$ cat src/rtl/trencadis_regfile_pkg.sv
// Shared constants, types and the round-robin pick function for the
// Trencadis register-file writeback arbiter.
package trencadis_regfile_pkg;

  // Default register-file geometry.
  localparam int DEF_REG_COUNT = 32;
  localparam int DEF_DEPTH     = 32;

  // Widest source count the round-robin helper can search.
  localparam int MAX_SRC   = 32;
  localparam int SRC_IDX_W = $clog2(MAX_SRC);

  // Result of a round-robin search: whether any requester was found and
  // which one.
  typedef struct packed {
    logic                 found;
    logic [SRC_IDX_W-1:0] idx;
  } rr_pick_t;

  // Returns the first set bit of req[n-1:0], searching ptr, ptr+1, ...
  // modulo n. ptr must be below n. The wrap is a single conditional
  // subtract, which avoids a general modulo operator.
  function automatic rr_pick_t rr_pick(input logic [MAX_SRC-1:0]   req,
                                       input logic [SRC_IDX_W-1:0] ptr,
                                       input logic [SRC_IDX_W:0]   n);
    rr_pick_t               res;
    logic [SRC_IDX_W:0]     cand;
    res = '0;
    for (int i = 0; i < MAX_SRC; i++) begin
      cand = {1'b0, ptr} + (SRC_IDX_W + 1)'(i);
      if (cand >= n) cand = cand - n;
      if (!res.found && (i < int'(n)) && req[cand[SRC_IDX_W-1:0]]) begin
        res.found = 1'b1;
        res.idx   = cand[SRC_IDX_W-1:0];
      end
    end
    return res;
  endfunction

endpackage

$ cat src/rtl/trencadis_wb_fifo.sv
// Small synchronous FIFO holding queued register writes for one producer.
// Exposes every slot (valid + data) so the parent can build a pending mask.
module trencadis_wb_fifo #(
  parameter int WIDTH     = 37,
  parameter int BUF_DEPTH = 2
) (
  input  logic                            clk_i,
  input  logic                            rst_i,
  input  logic                            push_i,
  input  logic                            pop_i,
  input  logic [WIDTH-1:0]                din_i,
  output logic                            full_o,
  output logic                            empty_o,
  output logic [WIDTH-1:0]                head_o,
  output logic [BUF_DEPTH-1:0]            entry_valid_o,
  output logic [BUF_DEPTH-1:0][WIDTH-1:0] entry_data_o
);

  localparam int PTR_W = (BUF_DEPTH > 1) ? $clog2(BUF_DEPTH) : 1;
  localparam int CNT_W = $clog2(BUF_DEPTH + 1);

  logic [PTR_W-1:0]               r_wr_ptr;
  logic [PTR_W-1:0]               r_rd_ptr;
  logic [CNT_W-1:0]               r_count;
  logic [BUF_DEPTH-1:0]           r_valid;
  logic [BUF_DEPTH-1:0][WIDTH-1:0] r_mem;

  logic w_push;
  logic w_pop;

  // Pointer increment that wraps at BUF_DEPTH, which need not be a power of 2.
  function automatic logic [PTR_W-1:0] next_ptr(input logic [PTR_W-1:0] p);
    return (p == PTR_W'(BUF_DEPTH - 1)) ? '0 : p + PTR_W'(1);
  endfunction

  assign full_o        = (r_count == CNT_W'(BUF_DEPTH));
  assign empty_o       = (r_count == '0);
  assign w_push        = push_i && !full_o;
  assign w_pop         = pop_i && !empty_o;
  assign head_o        = r_mem[r_rd_ptr];
  assign entry_valid_o = r_valid;
  assign entry_data_o  = r_mem;

  // Pointer, occupancy and per-slot valid bookkeeping.
  always_ff @(posedge clk_i) begin
    // NOTE: sequential state uses non-blocking assignments so every flop
    // samples the pre-edge values regardless of statement order.
    if (rst_i) begin
      r_wr_ptr <= '0;
      r_rd_ptr <= '0;
      r_count  <= '0;
      r_valid  <= '0;
    end else begin
      if (w_push) r_wr_ptr <= next_ptr(r_wr_ptr);
      if (w_pop)  r_rd_ptr <= next_ptr(r_rd_ptr);
      case ({w_push, w_pop})
        2'b10:   r_count <= r_count + CNT_W'(1);
        2'b01:   r_count <= r_count - CNT_W'(1);
        default: r_count <= r_count;
      endcase
      // A push and a pop never target the same slot: that would need the
      // FIFO to be both empty (no pop) and full (no push).
      if (w_pop)  r_valid[r_rd_ptr] <= 1'b0;
      if (w_push) r_valid[r_wr_ptr] <= 1'b1;
    end
  end

  // Entry storage.
  always_ff @(posedge clk_i) begin
    // NOTE: the data array is deliberately left unreset; r_valid and r_count
    // decide which slots mean anything, so stale contents are harmless.
    if (w_push) r_mem[r_wr_ptr] <= din_i;
  end

endmodule

$ cat src/rtl/trencadis_regfile_writeback.sv
// Writeback arbiter for the Trencadis register file: per-producer FIFOs,
// round-robin drain onto one registered write port, and a pending mask of
// registers with writes still in flight.
module trencadis_regfile_writeback
  import trencadis_regfile_pkg::*;
#(
  parameter int NUM_SRC          = 2,
  parameter int REG_COUNT        = DEF_REG_COUNT,
  parameter int DEPTH            = DEF_DEPTH,
  parameter int BUF_DEPTH        = 2,
  parameter int ZERO_REG_IS_ZERO = 1,
  localparam int ADDR_WIDTH      = $clog2(REG_COUNT)
) (
  input  logic                                clk_i,
  input  logic                                rst_i,
  input  logic [NUM_SRC-1:0]                  src_valid_i,
  output logic [NUM_SRC-1:0]                  src_ready_o,
  input  logic [NUM_SRC-1:0][ADDR_WIDTH-1:0]  src_waddr_i,
  input  logic [NUM_SRC-1:0][DEPTH-1:0]       src_wdata_i,
  output logic [ADDR_WIDTH-1:0]               waddr_o,
  output logic [DEPTH-1:0]                    wdata_o,
  output logic                                wen_o,
  output logic [REG_COUNT-1:0]                pending_o,
  output logic                                idle_o
);

  // Each queued entry is {addr, data}.
  localparam int ENTRY_W = ADDR_WIDTH + DEPTH;

  logic [NUM_SRC-1:0]                  w_full;
  logic [NUM_SRC-1:0]                  w_empty;
  logic [NUM_SRC-1:0]                  w_push;
  logic [NUM_SRC-1:0]                  w_grant;
  logic [ENTRY_W-1:0]                  w_head      [NUM_SRC];
  logic [BUF_DEPTH-1:0]                w_ent_valid [NUM_SRC];
  logic [BUF_DEPTH-1:0][ENTRY_W-1:0]   w_ent_data  [NUM_SRC];
  logic [ENTRY_W-1:0]                  w_grant_entry;
  logic [REG_COUNT-1:0]                w_pending;
  rr_pick_t                            w_pick;

  logic                   r_wen;
  logic [ADDR_WIDTH-1:0]  r_waddr;
  logic [DEPTH-1:0]       r_wdata;
  logic [SRC_IDX_W-1:0]   r_rr;

  // One FIFO per producer. A write to r0 with ZERO_REG_IS_ZERO set still
  // completes its handshake but is dropped instead of being queued.
  for (genvar s = 0; s < NUM_SRC; s++) begin : g_src
    logic w_drop;
    assign w_drop         = (ZERO_REG_IS_ZERO != 0) && (src_waddr_i[s] == '0);
    assign src_ready_o[s] = !w_full[s] && !rst_i;
    assign w_push[s]      = src_valid_i[s] && src_ready_o[s] && !w_drop;
    assign w_grant[s]     = w_pick.found && (w_pick.idx == SRC_IDX_W'(s));

    trencadis_wb_fifo #(
      .WIDTH     (ENTRY_W),
      .BUF_DEPTH (BUF_DEPTH)
    ) u_fifo (
      .clk_i         (clk_i),
      .rst_i         (rst_i),
      .push_i        (w_push[s]),
      .pop_i         (w_grant[s]),
      .din_i         ({src_waddr_i[s], src_wdata_i[s]}),
      .full_o        (w_full[s]),
      .empty_o       (w_empty[s]),
      .head_o        (w_head[s]),
      .entry_valid_o (w_ent_valid[s]),
      .entry_data_o  (w_ent_data[s])
    );
  end

  assign w_pick = rr_pick(MAX_SRC'(~w_empty), r_rr, (SRC_IDX_W + 1)'(NUM_SRC));

  // Select the head entry of the granted FIFO.
  always_comb begin
    // NOTE: every always_comb output gets a default first so no path can
    // leave it unassigned and infer a latch.
    w_grant_entry = '0;
    for (int s = 0; s < NUM_SRC; s++) begin
      if (w_grant[s]) w_grant_entry = w_head[s];
    end
  end

  // Registered write port and round-robin pointer.
  always_ff @(posedge clk_i) begin
    if (rst_i) begin
      r_wen   <= 1'b0;
      r_waddr <= '0;
      r_wdata <= '0;
      r_rr    <= '0;
    end else if (w_pick.found) begin
      r_wen   <= 1'b1;
      r_waddr <= w_grant_entry[ENTRY_W-1 -: ADDR_WIDTH];
      r_wdata <= w_grant_entry[DEPTH-1:0];
      r_rr    <= (w_pick.idx == SRC_IDX_W'(NUM_SRC - 1)) ? '0
                                                         : w_pick.idx + SRC_IDX_W'(1);
    end else begin
      r_wen   <= 1'b0;
    end
  end

  // Pending mask: any queued entry or the write currently on the port.
  always_comb begin
    w_pending = '0;
    for (int s = 0; s < NUM_SRC; s++) begin
      for (int e = 0; e < BUF_DEPTH; e++) begin
        if (w_ent_valid[s][e]) w_pending[w_ent_data[s][e][ENTRY_W-1 -: ADDR_WIDTH]] = 1'b1;
      end
    end
    if (r_wen) w_pending[r_waddr] = 1'b1;
    if (ZERO_REG_IS_ZERO != 0) w_pending[0] = 1'b0;
  end

  assign waddr_o   = r_waddr;
  assign wdata_o   = r_wdata;
  assign wen_o     = r_wen;
  assign pending_o = w_pending;
  assign idle_o    = (&w_empty) && !r_wen;

endmodule

$ cat config.mk
export PLATFORM = ihp-sg13g2
export DESIGN_NAME = trencadis_regfile_writeback
export DESIGN_NICKNAME = d
export VERILOG_FILES = /design/src/rtl/trencadis_regfile_pkg.sv /design/src/rtl/trencadis_wb_fifo.sv /design/src/rtl/trencadis_regfile_writeback.sv
export SDC_FILE = /design/constraint.sdc
export NUM_CORES = 1
export LEC_CHECK = 0
export BUFFER_PORTS_ARGS = -buffer_cell sg13g2_buf_2
export CORE_MARGIN = 20
export CORE_UTILIZATION = 45
export CTS_CLUSTER_SIZE = 8
export DETAILED_ROUTE_END_ITERATION = 8
export HOLD_SLACK_MARGIN = 0.08
export PLACE_DENSITY = 0.65
export SYNTH_ARGS = -nofsm -noshare
export SYNTH_HDL_FRONTEND = slang
export SYNTH_HIERARCHICAL = 1
export SYNTH_SLANG_ARGS = --single-unit
$ cat constraint.sdc
create_clock -name clk_i -period 1.65 [get_ports clk_i]
set_input_delay 0.2475 -clock clk_i [delete_from_list [all_inputs] [get_ports clk_i]]
set_output_delay 0.2475 -clock clk_i [all_outputs]
set_load 0.01 [all_outputs]
==> metrics.md, run 1 <==
| Metric | Value |
|---|---|
| Status | finished, final reports clean |
| # clock sinks | 203 |
| Root Buffer | buf_8 |
| Initial Util | 45.8% |
| RSZ-0062 raised after global routing | yes |
| Die height | 247 um |
| Max-fanout violation count | 0 |
| Placed cell area | 22,000 um2 |
| Pin count of the biggest net entering global routing | 9 |
| Sequential share of the synthesized area | 51.5% |
| Worst setup path startpoint | wen_o |
| DRT Wirelength | 39.2 mm |
| Skew-Pair Late Insertion Delay | 300 ps |
| Initial DRC Count | 331 |
| Ys Warns | 5 |
| Vias in the first global route | 8,638 |
| Cells after Synth | 953 |
| Comb power frac | 16.2% |
| Crit path kind | reg2out |
| CP max FO | 8 |
| Dpl ws | 96.5 ps |
| Unique masters post-synth | 32 |
| Hold Path Class | in2reg |
| Worst hold slack | 140 ps |
| P_leak | 1310 nW |
| Total Routing Usage GR | 8.36% |
| Tcrit/Tclk final | 94.1% |
| DIE WIDTH | 247 um |
| Reg clk slew, reported paths | 30 ps |
| Pint | 0.0125 W |
| Final setup TNS | 0 ps |
| FP Rows | 54 |
| Netlist Area Pre-Place | 19,300 um2 |
| DP Wirelength | 31.2 mm |
| CP Data Required Time | 1400 ps |
| CTS Buffer Depth | 3 |
| Pwr dens | 666 nW/um2 |
| Worst hold start | src_wdata_i[6] |
| Total global routing overflow | 0 |
| Arrival time worst endpoint | 1310 ps |
| Number of diodes | 0 |
| H-tree depth | 2 |
| Switching Fraction | 20.3% |
| Reg-to-reg startpoint | g_src[0].u_fifo/r_count[0] |
| Psw | 0.00317 W |
| First-pass GRT wire length | 59.6 mm |
| DIE AREA | 61,100 um2 |
| # Taps | 0 |
| Reg power frac | 57.0% |
| Final hold vios | 0 |
| Core box area | 42,200 um2 |
| Final Core Density | 55.7% |
| Critical path endpoint category | primary output |
| Number of remaining DRC errors | 0 |
| Leading area contributor after synthesis | dfrbpq_1 |
| Metal4 WL | 546 um |
| Synth Register Bits | 203 |
| Initial antenna violation count | 0 |
| Area grow syn2layout | 21.7% |
| Fmax | 0.644 GHz |
| Layout Skew | 7.61 ps |
| Max cap viols | 0 |
| Multi-input gate area | 8110 um2 |
| Port Buffers | 149 |
| # IOs | 151 |
| Crit path launch type | flip-flop |
| Worst setup margin | 96.8 ps |
| Storage element area | 9940 um2 |
| Vias | 7,952 |
| Pre-antenna DRT Iters | 5 |
| CTS tree | built |
| Slew margin rel. | 83.5% |
| Fraction of layout cells with a size suffix above 1 | 16.8% |
| Routed wl Metal3 | 19.2 mm |
| WL/cell | 28.7 um |
| CTS buffer count | 31 |
| Max-slew violation count | 0 |
| Max IR drop VDD | 11,900 uV |
| Clock power share | 26.8% |
| Mapped Avg Cell Area | 20.3 um2 |
| Vias per Instance | 5.82 |
| Slew @ Worst Pin | 414 ps |
| Top sig layer | Metal5 |
| Final setup viols | 0 |
| Post-synth top area share | 51.5% |
| Fillers | 2,290 |
| Post-DRT Antenna Nets | 0 |
| Routability cong. | 0.523 |
| DRT Metal2 WL | 19.4 mm |
| Design area | 23,500 um2 |
| Final layout net count | 1,443 |
| Synth top area cells | dfrbpq_1, mux2_1, a22oi_1 |
| Min Tclk post-route | 1550 ps |
## layout by cell type (no fill, tap or decap), drive strengths merged, types with 19 or more instances in the layout
cell type	synthesis	layout
a21oi	53	53
a221oi	38	38
a22oi	62	62
and2	20	20
and3	21	21
buf	71	284
dfrbpq	203	203
inv	55	55
mux2	224	224
nand2	34	34
nand3	73	73
nor2b	21	21
nor3	19	19
tiehi	3	203
## worst paths after layout
kind / to / slack [ps] / cells after the start
max: pending_o[11] / 100 / 5
min: g_src[0].u_fifo/entry_data_o[6] / 140 / 2
max reg2reg: g_src[0].u_fifo/entry_data_o[4] / 110 / 9
min reg2reg: wdata_o[14] / 310 / 2
## sequential cells by signal (all words and copies together) (netlist names)
signal	cells
g_src.u_fifo/r_count	4
g_src.u_fifo/r_rd_ptr	2
g_src.u_fifo/entry_valid_o	4
g_src.u_fifo/entry_data_o	148
g_src.u_fifo/r_wr_ptr	2
wen_o	1
waddr_o	5
wdata_o	32
r_rr	5
## synth_stat cells
master    number
nor3_1        16
nand4_1        4
o21ai_1       11
or2_1          1
and2_1        20
inv_1         55
nor2_1        18
mux2_1       224
dfrbpq_1     203
buf_8         17
tielo          1
nor4_1         2
tiehi          3
buf_1         33
a21o_1         3
a221oi_1      38
nand2b_1       9
xnor2_1        2
nand3b_1       4
a21oi_1       43
a21oi_2       10
a22oi_1       62
nand2_1       34
nor2b_1       21
and3_2         1
buf_16         2
buf_4         12
and3_1        20
nand3_1       73
buf_2          7
nor3_2         3
and4_1         1
## repair_timing
item                                    CTS  global route
hold buffers                              0             0
endpoints found under the setup margin    0            40
resized for setup                         0             9
setup buffers                             0             2
## worst max-delay path, cell delays in order (launching register included)
cell	delay, ps
dfrbpq_1	240
nand2_1	100
nor2_1	310
a22oi_1	180
nand3_1	90
buf_2	100
## through the flow
| stage | power (W) | instances |
|---|---|---|
| final | 0.0157 | 1366 |
| after CTS | 0.0157 | 1364 |
| after floorplan | 0.0107 | 1153 |
| after global routing | 0.0163 | 1366 |
| after detailed placement | 0.0115 | 1330 |
| after global placement | 0.0114 | 1330 |
## per-layer routing
| metal | global-route usage, % | vias up |
|---|---|---|
| Metal4 | 0 | 2 |
| Metal5 | 0 | - |
| Metal3 | 14.7 | 119 |
| Metal2 | 19.1 | 3578 |
| Metal1 | - | 4253 |
## kinds of logic after synthesis
| logic type | Yosys count | synth area share, % |
|---|---|---|
| flops | 203 | 51.5 |
| other cells | 4 | 0.150 |
| buf+inv | 126 | 6.56 |
| xor+xnor | 2 | 0.150 |
| simple gates | 227 | 10.8 |
| mux | 224 | 21.0 |
| compound gates | 167 | 9.82 |
## power groups by stage
stage | Sequential [W] | Clock, W | Combinational [W]
after floorplan | 0.00878 | 0 | 0.00194
after global placement | 0.00896 | 0 | 0.00248
after detailed placement | 0.00899 | 0 | 0.00252
after CTS | 0.00894 | 0.00425 | 0.00254
after global routing | 0.00905 | 0.00442 | 0.00279
final | 0.00892 | 0.00419 | 0.00253
## cell type report
class	count	share of cell area [%]
tie	204	6.30
inverter	55	1.27
multi-input combinational	620	34.5
clock buffer	34	6.10
sequential	203	42.3
timing repair buffer	250	9.56
Power figures use the tool's default switching activity.
==> run 2: changes to the inputs <==
--- a/config.mk
+++ b/config.mk
@@ -6,12 +6,14 @@
 export NUM_CORES = 1
 export LEC_CHECK = 0
 export BUFFER_PORTS_ARGS = -buffer_cell sg13g2_buf_2
+export CELL_PAD_IN_SITES_DETAIL_PLACEMENT = 0
+export CELL_PAD_IN_SITES_GLOBAL_PLACEMENT = 1
 export CORE_MARGIN = 20
 export CORE_UTILIZATION = 45
 export CTS_CLUSTER_SIZE = 8
 export DETAILED_ROUTE_END_ITERATION = 8
 export HOLD_SLACK_MARGIN = 0.08
-export PLACE_DENSITY = 0.65
+export PLACE_DENSITY = 0.76
 export SYNTH_ARGS = -nofsm -noshare
 export SYNTH_HDL_FRONTEND = slang
 export SYNTH_HIERARCHICAL = 1
==> metrics.md, run 2 (synthesized netlist as in run 1, its figures left out) <==
| Metric | Value |
|---|---|
| Status | finished, final reports clean (unchanged) |
| CTS Buffer Depth | 3 (unchanged) |
| Port Buffers | 149 (unchanged) |
| Arrival time worst endpoint | 1300 ps (was 1310 ps) |
| Fraction of layout cells with a size suffix above 1 | 17.6% (was 16.8%) |
| H-tree depth | 2 (unchanged) |
| R2R depth | 9 (unchanged) |
| First-pass GRT wire length | 60.1 mm (was 59.6 mm) |
| CTS Hold Bufs | 0 (unchanged) |
| Reg clk slew, reported paths | 30 ps (about the same) |
| Max cap viols | 0 (unchanged) |
| CTS buffer count | 31 (unchanged) |
| Layout Cells excl Fill | 1,362 (was 1,366) |
| Initial Util | 45.8% (unchanged) |
| Final hold vios | 0 (unchanged) |
| DRT Wirelength | 39.6 mm (was 39.2 mm) |
| Total global routing overflow | 0 (unchanged) |
| WHS Path Cells | 2 (unchanged) |
| # Taps | 0 (unchanged) |
| Slew @ Worst Pin | 401 ps (was 414 ps) |
| DIE WIDTH | 247 um (unchanged) |
| Hold Path Sink | g_src[0].u_fifo/entry_data_o[2] (was g_src[0].u_fifo/entry_data_o[6]) |
| Max-fanout violation count | 0 (unchanged) |
| Die height | 247 um (unchanged) |
| Hold Path Class | in2reg (unchanged) |
| CTS tree | built (unchanged) |
| P_leak | 1320 nW (was 1310 nW) |
| Vias per Instance | 5.82 (about the same) |
| Pwr dens | 667 nW/um2 (was 666 nW/um2) |
| Skew-Pair Late Insertion Delay | 300 ps (about the same) |
| RSZ-0062 raised after global routing | yes (unchanged) |
| Vias in the first global route | 8,657 (was 8,638) |
| Crit path kind | reg2out (unchanged) |
| DRT Metal2 WL | 19.5 mm (was 19.4 mm) |
| Fmax | 0.648 GHz (was 0.644 GHz) |
| Core box area | 42,200 um2 (unchanged) |
| Metal4 WL | 634 um (was 546 um) |
| DP Wirelength | 31.6 mm (was 31.2 mm) |
| Crit path launch type | flip-flop (unchanged) |
| Final setup TNS | 0 ps (unchanged) |
| Tcrit/Tclk final | 93.6% (was 94.1%) |
| Commonest non-fill, non-tap cell in the layout | mux2_1 (unchanged) |
| Layout Skew | 10.4 ps (was 7.61 ps) |
| Total Routing Usage GR | 8.44% (was 8.36%) |
| Final layout net count | 1,439 (was 1,443) |
| Area grow syn2layout | 21.7% (about the same) |
| RR Endpoint | g_src[0].u_fifo/entry_data_o[21] (was g_src[0].u_fifo/entry_data_o[4]) |
| Max-slew violation count | 0 (unchanged) |
| Routability cong. | 0.530 (was 0.523) |
| Number of diodes | 0 (unchanged) |
| DIE AREA | 61,100 um2 (unchanged) |
| Worst hold start | src_wdata_i[2] (was src_wdata_i[6]) |
| Initial antenna violation count | 0 (unchanged) |
| Max IR drop VDD | 14,600 uV (was 11,900 uV) |
| Reg-to-reg startpoint | g_src[0].u_fifo/r_count[1] (was g_src[0].u_fifo/r_count[0]) |
| Most frequent cells in the layout | mux2_1, dfrbpq_1, tiehi, buf_2, nand3_1 (was mux2_1, dfrbpq_1, tiehi, buf_2, buf_1) |
| Power Total | 0.0157 W (about the same) |
| CP Data Required Time | 1400 ps (about the same) |
| Reg2Reg Setup Slack | 110 ps (about the same) |
| Cells after DPL | 1,327 (was 1,330) |
| Number of remaining DRC errors | 0 (unchanged) |
| CP max FO | 8 (unchanged) |
| Pre-antenna DRT Iters | 4 (was 5) |
| # IOs | 151 (unchanged) |
| Max reg flops | 148 (unchanged) |
| Critical path endpoint category | primary output (unchanged) |
| Slew margin rel. | 84.0% (was 83.5%) |
| Min Tclk post-route | 1540 ps (was 1550 ps) |
| WL/cell | 29.1 um (was 28.7 um) |
| Initial DRC Count | 335 (was 331) |
| FP Rows | 54 (unchanged) |
| Post-DRT Antenna Nets | 0 (unchanged) |
| Root Buffer | buf_8 (unchanged) |
| Pin count of the biggest net entering global routing | 9 (unchanged) |
| # clock sinks | 203 (unchanged) |
| Routed wl Metal3 | 19.5 mm (was 19.2 mm) |
| Final setup viols | 0 (unchanged) |
| Vias | 7,926 (was 7,952) |
| Final Core Density | 55.7% (about the same) |
run 2: cell type report:
cell class | count | area, um2
tie | 204 | 1480
clock buffer | 34 | 1430
sequential | 203 | 9940
fill | 2264 | 18700
inverter | 55 | 299
multi-input combinational | 620 | 8120
timing repair buffer | 246 | 2250
run 2: worst max-delay path by stage:
stage,start,to
floorplan,g_src[1].u_fifo/r_count[1],g_src[0].u_fifo/entry_valid_o[0]
global placement,g_src[1].u_fifo/r_count[0],g_src[1].u_fifo/entry_data_o[51]
detailed placement,g_src[1].u_fifo/r_count[0],g_src[1].u_fifo/entry_data_o[14]
CTS,g_src[1].u_fifo/r_count[0],g_src[1].u_fifo/entry_data_o[28]
global route,g_src[0].u_fifo/r_count[1],g_src[0].u_fifo/entry_data_o[22]
finish,g_src[1].u_fifo/entry_data_o[33],pending_o[22]
run 2: repair_timing:
item | in CTS | in global routing
endpoints found under the setup margin | 0 | 132
gates resized for setup | 0 | 20
setup buffers | 0 | 1
run 2: critical path, cell delays in order, from the launching register on:
cell and delay, ps:
dfrbpq_1 220, nand2_1 70, nor2_1 310, a22oi_1 210, nand3_1 90, buf_2 100
run 2: layer usage:
layer / GRT usage [%] / share of wire (%)
Metal2: 19.2 / 49
Metal3: 14.9 / 49
Metal4: 0 / 1.6
Metal5: 0 / 0
run 2: where the power goes:
part	total [W]	switching, W	internal [W]
Combinational	0.00256	0.00117	0.00139
Clock	0.00419	0.00143	0.00276
Sequential	0.00893	0.000581	0.00835
Total	0.0157	0.00318	0.0125
run 2: metrics by stage:
step | hold slack, ps | setup WS (ps) | instance area, um2
after floorplan | 287 | 267 | 20800
after detailed placement | 298 | 29.4 | 22000
after CTS | 119 | 19.4 | 23400
final | 142 | 106 | 23500
after global placement | 302 | 44.6 | 22000
after global routing | 108 | -4.98 | 23500
